**src/rtl/reg_read.sv**
```systemverilog
// reg_read: register file with a zero entry 0 and a 3-state operand read handshake (IDLE -> FETCH -> VALID).
module reg_read #(
    parameter int DATA_W = 4,
    parameter int ADDR_W = 2
) (
    input  logic              clk,
    input  logic              rst_n,
    input  logic              wr_en,
    input  logic [ADDR_W-1:0] wr_addr,
    input  logic [DATA_W-1:0] wr_data,
    input  logic              rd_req,
    input  logic [ADDR_W-1:0] rd_addr1,
    input  logic [ADDR_W-1:0] rd_addr2,
    input  logic              rd_ack,
    output logic [DATA_W-1:0] Rd1,
    output logic [DATA_W-1:0] Rd2,
    output logic              rd_valid,
    output logic              rd_busy
);
    localparam int DEPTH = 1 << ADDR_W;
    typedef enum logic [1:0] {IDLE, FETCH, VALID} state_t;
    state_t state, nxt;
    logic [DATA_W-1:0] regs [DEPTH];
    logic [ADDR_W-1:0] a1, a2;
    logic byp1, byp2;
    always_ff @(posedge clk or negedge rst_n)
        if (!rst_n) state <= IDLE;
        else state <= nxt;
    always_comb begin
        nxt = state == IDLE  ? (rd_req ? FETCH : IDLE) :
              state == FETCH ? VALID :
                               (rd_ack ? IDLE : VALID);
        byp1 = wr_en && wr_addr == a1 && a1 != '0;
        byp2 = wr_en && wr_addr == a2 && a2 != '0;
    end
    assign rd_valid = state == VALID;
    assign rd_busy  = state != IDLE;
    // entry 0 is never written, so it stays at its reset value of zero
    always_ff @(posedge clk or negedge rst_n)
        if (!rst_n) begin
            for (int i = 0; i < DEPTH; i++) regs[i] <= '0;
            a1  <= '0;
            a2  <= '0;
            Rd1 <= '0;
            Rd2 <= '0;
        end else begin
            if (wr_en && wr_addr != '0) regs[wr_addr] <= wr_data;
            if (state == IDLE && rd_req) begin
                a1 <= rd_addr1;
                a2 <= rd_addr2;
            end
            if (state == FETCH) begin
                Rd1 <= byp1 ? wr_data : regs[a1];
                Rd2 <= byp2 ? wr_data : regs[a2];
            end
        end
endmodule
```
**config.mk**
```make
export PLATFORM = ihp-sg13g2
export DESIGN_NAME = reg_read
export DESIGN_NICKNAME = d
export VERILOG_FILES = /design/src/rtl/reg_read.sv
export SDC_FILE = /design/constraint.sdc
export NUM_CORES = 1
export LEC_CHECK = 0
export ABC_AREA = 1
export BUFFER_PORTS_ARGS = -buffer_cell sg13g2_buf_4
export CORE_UTILIZATION = 60
export DETAILED_ROUTE_END_ITERATION = 12
export PLACE_DENSITY = 0.86
export SYNTH_ARGS = -nofsm -noshare
export SYNTH_HDL_FRONTEND = slang
export SYNTH_SLANG_ARGS = --single-unit
```
**constraint.sdc**
```tcl
create_clock -name clk -period 1.8 [get_ports clk]
set_clock_uncertainty 0.15 [all_clocks]
set_input_delay 0.36 -clock clk [delete_from_list [all_inputs] [get_ports clk]]
set_output_delay 0.36 -clock clk [all_outputs]
set_load 0.01 [all_outputs]
```
==> impl_metrics.csv, run 1 <==
group,metric,value,unit
grt,grt_pass1_vias,1322,
layout,diodes,0,
power_and_ir_drop,p_leak,91.8,nW
detailed_routing,avgViaCountPerCell,5.95,
synth,synth-seq-area-share,0.487,
setup_path,ff2ff_setup_slack,0.69,ns
timing,hold_viol,0,
power_and_ir_drop,total_power,0.00189,W
timing,relSlewSlack,0.875,
floorplan,die_area,10200,µm²
grt,grt_overflow,0,
clocking,cts_resized,0,
synth,netlist_instances,188,
layout,finish.instance_area,3010,µm²
setup_path,start_kind,"register",
layout,drive_gt1_frac,0.179,
layout,layout_common_cells,"55 x nand2_1, 26 x dfrbpq_1, 24 x inv_1, 24 x buf_4, 17 x o21ai_1",
power_and_ir_drop,powerDensity,627,nW/µm²
clocking,cts-htree-levels,2,
clocking,clock_path_buffers,2,
placement,globalplace.congestion,0.476,
grt,grt_max_degree,9,
grt,grt_usage,0.0735,
floorplan,core_area,4230,µm²
timing,drv_fanout,0,
timing,worst_slack,0.653,ns
clocking,clk_latency,0.21,ns
layout,final_nets,238,
setup_path,critical_path_required,1.29,ns
clocking,cts_sinks,26,
floorplan,fp-row-count,17,
placement,placed_cell_area,2950,µm²
timing,fmax,872,MHz
placement,io_buffers,24,
clocking,cts_root_buf,"buf_2",
detailed_routing,ant_nets,0,
setup_path,endpoint_kind,"output port",
power_and_ir_drop,ir_drop,9.97,mV
detailed_routing,route.detailed.drc,0,
floorplan,ios,25,
clocking,clk_pin_slew,0.07,ns
synth,mappedNetlistNets,203,
timing,maxSlewViolCount,0,
clocking,cts_tree,"done",
setup_path,crit_arrival,0.64,ns
synth,synth-seq-cells,26,
synth,syn_area,2620,µm²
clocking,cts_made_buffers,5,
timing,setup_viol,0,
synth,yosys_warnings,1,
min_path,min_path_type,"input pin to register",
layout,syn_to_final_growth,15.0,%
timing,min_period,1.15,ns
synth,ys_types,21,
detailed_routing,wire_per_inst,22.5,µm
layout,utilization,0.712,
grt,grt_pass1_wl,8260,µm
layout,nFillCells,216,
status,status,"complete, no violations",
placement,place.detailed.hpwl,4010,µm
detailed_routing,vias,1327,
synth,syn_area_per_cell,13.9,µm²
job,cap_viol_max_count,0,
setup_path,path_class,"register to output port",
floorplan,fp.dieW,101,µm
floorplan,initial_utilization,0.619,
detailed_routing,drtIter0Drc,169,
layout,final_common_cell,"nand2_1",
placement,dp_slack,0.568,ns
timing,fin_crit_sh,0.637,
floorplan,fp.dieH,101,µm
timing,setup_tns,0,ns
clocking,postCtsHoldBufs,0,
grt,antenna_found_initial,0,
clocking,cts_setup_buffers,0,
floorplan,num_tap_cells,0,
timing,tightestPinTransition,0.315,ns
timing,rsz0062_at_grt,"false",
detailed_routing,drt-pass1-iter-count,4,
detailed_routing,drt_wl_total,5010,µm
setup_path,critPathMaxFanout,3,
## layout make-up
| class | instances | area (µm²) | area share |
|---|---|---|---|
| Clock buffer | 5 | 45.4 | 0.0151 |
| Inverter | 25 | 152 | 0.0506 |
| Clock inverter | 2 | 10.9 | 0.00362 |
| Multi-Input combinational cell | 132 | 1110 | 0.370 |
| Sequential cell | 26 | 1270 | 0.423 |
| Timing Repair Buffer | 33 | 414 | 0.137 |
## cell families after synthesis
family          after synthesis  share of synthesized area
simple gates                 99                      0.305
flops                        26                      0.487
xor+xnor                      2                     0.0111
buf+inv                      30                     0.0874
compound gates               31                      0.110
## cell usage after synthesis
master / instances / area [µm²]
nor2_1: 9 / 65.3
buf_16: 1 / 45.4
nand3b_1: 1 / 12.7
a21oi_2: 1 / 14.5
inv_8: 1 / 18.1
nor2_2: 2 / 21.8
inv_2: 2 / 14.5
inv_1: 22 / 120
nand2_1: 55 / 399
buf_2: 1 / 9.07
nand2_2: 4 / 43.5
nand3_1: 10 / 90.7
buf_1: 3 / 21.8
xnor2_1: 1 / 14.5
nor2b_1: 5 / 45.4
o21ai_1: 17 / 154
dfrbpq_1: 26 / 1270
xor2_1: 1 / 14.5
or2_2: 1 / 10.9
a21oi_1: 13 / 118
nor3_1: 12 / 109
## worst max-delay path: stages (launching register included)
cell and delay (ns):
dfrbpq_1 0.21, inv_1 0.06, nor2_1 0.06, buf_4 0.10
## final timing paths
kind	startpoint	to	cells past startpoint
worst max-delay path	state[1]	rd_valid	3
max in group asynchronous	rst_n	a2[1]	2
worst max register to register	a2[0]	Rd2[2]	7
worst min-delay path	rd_ack	state[1]	2
min in group asynchronous	rst_n	regs[10]	1
worst min register to register	regs[8]	regs[8]	2
## metrics by stage
step,cells,hold slack (ns)
6_report,223,0.147
5_1_grt,223,0.123
4_1_cts,223,0.134
3_5_place_dp,216,0.137
3_3_place_gp,216,0.131
2_1_floorplan,188,0.118
## where the power goes
part / switching [W] / total, W / internal (W)
combinational: 0.000349 / 0.000613 / 0.000264
sequential: 0.0000952 / 0.00110 / 0.00100
clock: 0.000118 / 0.000178 / 0.0000593
total: 0.000562 / 0.00189 / 0.00132
## state kept, by name, indices dropped and copies added (netlist names)
register  flops
a2            2
state         2
Rd2           4
Rd1           4
a1            2
regs         12
## metal layers
layer / wire (µm) / track usage / vias up
Metal5: 42 / 0 / -
Metal3: 2030 / 0.105 / 56
Metal1: - / - / 684
Metal4: 234 / 0 / 8
Metal2: 2700 / 0.203 / 579
Note: power is estimated with default switching activity, not from simulation.
==> run 2, diff against run 1 <==
- ABC_AREA: 1 -> 0
- CORE_UTILIZATION: 60 -> 55
- PLACE_DENSITY: 0.86 -> 0.8
- clock period: 1.8 -> 1.11 ns (I/O delays scaled with it)
==> impl_metrics.csv, run 2 <==
group,metric,value,unit
status,status,"complete, no violations",
timing,fmax,919,MHz
timing,fin_crit_sh,0.980,
detailed_routing,route.detailed.drc,0,
synth,yosys.area.top_type_share,0.508,
setup_path,critPathMaxFanout,4,
layout,top_register,"regs",
grt,antenna_found_initial,0,
clocking,clock_path_buffers,2,
power_and_ir_drop,p_leak,99.5,nW
setup_path,crit_buf_inv,1,
grt,grt_usage,0.0633,
layout,utilization,0.717,
setup_path,start_kind,"register",
timing,tightestPinTransition,0.300,ns
power_and_ir_drop,ir_drop,8.82,mV
floorplan,ios,25,
clocking,cts_root_buf,"buf_2",
setup_path,path_class,"register to register",
synth,syn_area_per_cell,19.4,µm²
synth,synth_top_area_cell,"dfrbpq_1",
setup_path,timing.critical_path.cells,"buf_1, nor2b_1, a22oi_1, and3_1, o21ai_1",
detailed_routing,drtIter0Drc,79,
timing,maxSlewViolCount,0,
timing,worst_slack,0.0219,ns
detailed_routing,drt-pass1-iter-count,4,
layout,final_cells,182,
layout,final_common_cell,"buf_4",
detailed_routing,top_layer,"Metal4",
clocking,clk_latency,0.21,ns
synth,yosys_warnings,1,
setup_path,endpoint_kind,"register",
grt,grt_overflow,0,
layout,largest_registers,"regs: 12 flops, Rd1: 4 flops, Rd2: 4 flops",
placement,dp_cells,164,
detailed_routing,ant_nets,0,
synth,mappedNetlistNets,144,
setup_path,cp_slowest_cell,"dfrbpq_2",
floorplan,fp.dieW,102,µm
floorplan,fp.dieH,102,µm
setup_path,crit_arrival,1.01,ns
layout,finish.instance_area,3100,µm²
placement,place.detailed.hpwl,3560,µm
setup_path,critical_path.top_delay_family,"simple AND/OR/NAND/NOR gates",
timing,rsz0062_at_grt,"true",
floorplan,num_tap_cells,0,
synth,ys_types,21,
synth,synth_most_common_cell,"dfrbpq_1",
synth,synth-main-ff-cell,"dfrbpq_1",
layout,final_nets,197,
placement,io_buffers,24,
layout,layout_common_cells,"26 x buf_4, 23 x dfrbpq_1, 23 x mux2_1",
timing,hold_viol,0,
min_path,min_path_type,"input pin to register",
timing,min_period,1.09,ns
power_and_ir_drop,powerDensity,1080,nW/µm²
floorplan,core_area,4320,µm²
timing,hold_ws,0.0434,ns
detailed_routing,route.metal3.wl,1900,µm
layout,syn_to_final_growth,23.5,%
placement,placed_cell_area,2900,µm²
detailed_routing,vias,1134,
detailed_routing,metal4WireLength,142,µm
detailed_routing,wire_per_inst,25.5,µm
clocking,cts_tree,"done",
grt,grt_pass1_wl,7240,µm
clocking,cts_made_buffers,5,
synth,netlist_instances,129,
setup_path,max_stage_delay,0.22,ns
grt,grt_max_degree,9,
layout,drive_gt1_frac,0.258,
job,cap_viol_max_count,0,
setup_path,critical_path_required,1.03,ns
clocking,cts_sinks,26,
synth,synthTopCellsByArea,"dfrbpq_1 51%, mux2_1 17%, o21ai_1 5.8%",
timing,setup_viol,0,
clocking,cts-htree-levels,2,
synth,syn_area,2510,µm²
synth,synth-seq-area-share,0.508,
detailed_routing,metal2_length,2600,µm
synth,synth-seq-cells,26,
floorplan,fp-row-count,17,
detailed_routing,avgViaCountPerCell,6.23,
grt,grt_pass1_vias,1167,
timing,relSlewSlack,0.880,
detailed_routing,drt_wl_total,4650,µm
floorplan,initial_utilization,0.580,
layout,largest_register_ffs,12,
floorplan,die_area,10500,µm²
clocking,clk_pin_slew,0.08,ns
synth,synthTopCellsByCount,"26 x dfrbpq_1, 23 x mux2_1, 16 x o21ai_1, 11 x nand2_1, 10 x and2_1",
placement,globalplace.congestion,0.454,
timing,drv_fanout,0,
placement,dp_slack,-0.0532,ns
layout,diodes,0,
run 2: cell count changes after synthesis, sizes merged, moves of 2 or more:
cell,previous run,this run
nand2,59,11
mux2,0,24
inv,25,3
a21oi,14,1
nor3,12,0
and2,0,10
nand3,10,1
nor2,11,2
a22oi,0,6
and3,0,5
nand2b,0,5
nor4,0,4
nand4,0,2
run 2: timing repair:
item / 4_1_cts / 5_1_grt
gates resized for setup: 4 / 5
endpoints found under the hold margin: 0 / 1
hold buffers: 0 / 1
pin swaps: 2 / 11
setup buffers: 0 / 10
setup endpoints to repair: 8 / 9
run 2: per-stage QoR:
| step | power [W] | setup TNS (ns) |
|---|---|---|
| 6_report | 0.00335 | 0 |
| 5_1_grt | 0.00354 | -0.264 |
| 4_1_cts | 0.00325 | 0 |
| 3_5_place_dp | 0.00296 | -0.201 |
| 3_3_place_gp | 0.00292 | -0.0192 |
| 2_1_floorplan | 0.00260 | 0 |
run 2: layer usage:
layer | up-vias | track usage
Metal1 | 587 | -
Metal5 | - | 0
Metal3 | 28 | 0.0939
Metal4 | 0 | 0
Metal2 | 519 | 0.169
run 2: path summary, 6_finish.rpt:
| kind | startpoint | end | slack (ns) | depth (start not counted) |
|---|---|---|---|---|
| max reg2reg | a1[1] | Rd1[2] | 0.02 | 5 |
| max | a1[1] | Rd1[2] | 0.02 | 5 |
| min in group asynchronous | rst_n | regs[10] | 0.08 | 1 |
| min | rd_addr2[1] | a2[1] | 0.04 | 2 |
| max in group asynchronous | rst_n | regs[0] | 0.44 | 2 |
| min reg2reg | Rd2[2] | Rd2[2] | 0.15 | 2 |
run 2: final cells by class:
type	instances	area, µm²
sequential	26	1280
fill	194	1220
multi-input combinational	96	1180
timing repair buffer	50	568
clock buffer	5	45.4
inverter	3	16.3
clock inverter	2	10.9
run 2: report_power, final:
| part | total, W | switching, W | internal (W) |
|---|---|---|---|
| Sequential | 0.00183 | 0.000164 | 0.00167 |
| Clock | 0.000283 | 0.000187 | 0.0000960 |
| Combinational | 0.00123 | 0.000521 | 0.000713 |
| Total | 0.00335 | 0.000871 | 0.00248 |
run 2: worst register-to-register path: cells and delay by family (launching register included):
kind | cells | stage delay, ns
compound gates | 2 | 0.23
simple gates | 2 | 0.27
buf+inv | 1 | 0.09
flops | 1 | 0.22
run 2: logic make-up after synthesis:
logic type,Yosys count,synth area share
buf+inv,7,0.0406
compound gates,23,0.0875
simple gates,47,0.177
mux,24,0.175
flops,26,0.508
xor+xnor,2,0.0116
==> run 3, diff against run 2 <==
- clock period: 1.11 -> 1.2 ns (I/O delays scaled with it)
==> impl_metrics.csv, run 3 (synthesized netlist as in run 2, its figures left out) <==
group,metric,value,unit
status,status,"complete, no violations",
layout,top_register,"regs",
layout,diodes,0,
setup_path,endpoint_kind,"register",
timing,fmax,882,MHz
clocking,clk_latency,0.21,ns
clocking,cts_made_buffers,5,
layout,layout_common_cells,"24 x dfrbpq_1, 24 x buf_4, 23 x mux2_1",
timing,setup_tns,0,ns
timing,setup_viol,0,
floorplan,core_area,4320,µm²
layout,nFillCells,209,
placement,io_buffers,24,
power_and_ir_drop,p_leak,107,nW
timing,relSlewSlack,0.879,
grt,grt_pass1_wl,6990,µm
grt,grt_pass1_vias,1107,
detailed_routing,wire_per_inst,25.0,µm
setup_path,critical_path_required,1.13,ns
floorplan,fp.dieW,102,µm
detailed_routing,metal4WireLength,172,µm
setup_path,start_kind,"register",
detailed_routing,drtIter0Drc,82,
clocking,cts_tree,"done",
detailed_routing,route.detailed.drc,0,
layout,drive_gt1_frac,0.222,
layout,multi_input_area,1130,µm²
timing,tightestPinTransition,0.304,ns
setup_path,critical_path.top_delay_family,"simple AND/OR/NAND/NOR gates",
layout,seq_area,1280,µm²
clocking,cts_root_buf,"buf_2",
detailed_routing,drt_wl_total,4180,µm
layout,final_nets,182,
timing,min_period,1.13,ns
timing,drv_fanout,0,
setup_path,critPathMaxFanout,6,
setup_path,max_stage_delay,0.27,ns
timing,hold_viol,0,
floorplan,die_area,10500,µm²
detailed_routing,vias,1071,
grt,antenna_found_initial,0,
clocking,clk_pin_slew,0.07,ns
detailed_routing,route.metal3.wl,1750,µm
detailed_routing,drt-pass1-iter-count,4,
layout,final_cells,167,
placement,globalplace.congestion,0.454,
layout,syn_to_final_growth,16.9,%
min_path,min_path_type,"input pin to register",
timing,fin_crit_sh,0.945,
floorplan,num_tap_cells,0,
placement,dp_cells,159,
setup_path,timing.critical_path.cells,"xnor2_1, nand4_1, and3_1, o21ai_1",
placement,place.detailed.hpwl,3420,µm
clocking,cts_sinks,26,
grt,grt_max_degree,9,
setup_path,crit_buf_inv,0,
grt,grt_usage,0.0609,
layout,largest_register_ffs,12,
setup_path,cp_slowest_cell,"dfrbpq_1",
detailed_routing,metal2_length,2240,µm
detailed_routing,ant_nets,0,
grt,grt_overflow,0,
clocking,clock_path_buffers,2,
job,cap_viol_max_count,0,
clocking,postCtsHoldBufs,0,
setup_path,crit_arrival,1.06,ns
setup_path,path_class,"register to register",
clocking,cts-htree-levels,2,
floorplan,initial_utilization,0.580,
floorplan,fp-row-count,17,
power_and_ir_drop,powerDensity,1020,nW/µm²
detailed_routing,avgViaCountPerCell,6.41,
power_and_ir_drop,ir_drop,6.85,mV
floorplan,ios,25,
timing,maxSlewViolCount,0,
layout,largest_registers,"regs: 12 flops, Rd1: 4 flops, Rd2: 4 flops",
timing,rsz0062_at_grt,"false",
floorplan,fp.dieH,102,µm
run 3: cell count changes in the layout (fill, tap and decap cells not counted), sizes merged:
cell,delta
buf,-14
dlygate4sd3,-1
run 3: path summary, 6_finish.rpt:
check	start	end	slack (ns)	depth (start not counted)
max in group asynchronous	rst_n	regs[4]	0.53	2
worst min register to register	Rd2[3]	Rd2[3]	0.15	2
min in group asynchronous	rst_n	a2[1]	0.08	1
worst max register to register	a1[1]	Rd1[2]	0.07	4
worst min-delay path	rd_ack	state[1]	0.03	2
worst max-delay path	a1[1]	Rd1[2]	0.07	4
run 3: worst reg2reg max path, delay by kind of cell, from the launching register on:
family	cells	stage delay, ns
simple gates	2	0.36
flops	1	0.27
xor+xnor	1	0.14
compound gates	1	0.08
run 3: timing repair:
action,4_1_cts,5_1_grt
setup endpoints to repair,0,8
setup buffers,0,1
gates resized for setup,0,2
run 3: per-stage QoR:
step / hold slack, ns / setup WS [ns] / total power (W) / utilization / cell area (µm²)
after floorplan: 0.134 / 0.197 / 0.00240 / - / 2510
after global routing: 0.00197 / 0.00776 / 0.00314 / 0.678 / 2930
after CTS: 0.0221 / 0.0323 / 0.00294 / 0.672 / 2900
after detailed placement: 0.131 / 0.0196 / 0.00270 / 0.659 / 2840
final: 0.0314 / 0.0660 / 0.00298 / 0.678 / 2930
after global placement: 0.128 / 0.0486 / 0.00267 / 0.659 / 2840
run 3: layout make-up:
class                           instances  share of cell area
Sequential cell                        26               0.436
Multi-Input combinational cell         96               0.386
Clock inverter                          2             0.00372
Clock buffer                            5              0.0155
Inverter                                3             0.00558
Timing Repair Buffer                   35               0.153
run 3: layer usage:
layer,track usage,share of wire
Metal2,0.166,0.54
Metal3,0.0884,0.42
Metal4,0,0.041
Metal5,0,0.0045
run 3: power breakdown:
part	internal (W)	total [W]	switching [W]
clock network	0.0000887	0.000257	0.000168
registers	0.00154	0.00170	0.000161
logic	0.000598	0.00102	0.000417
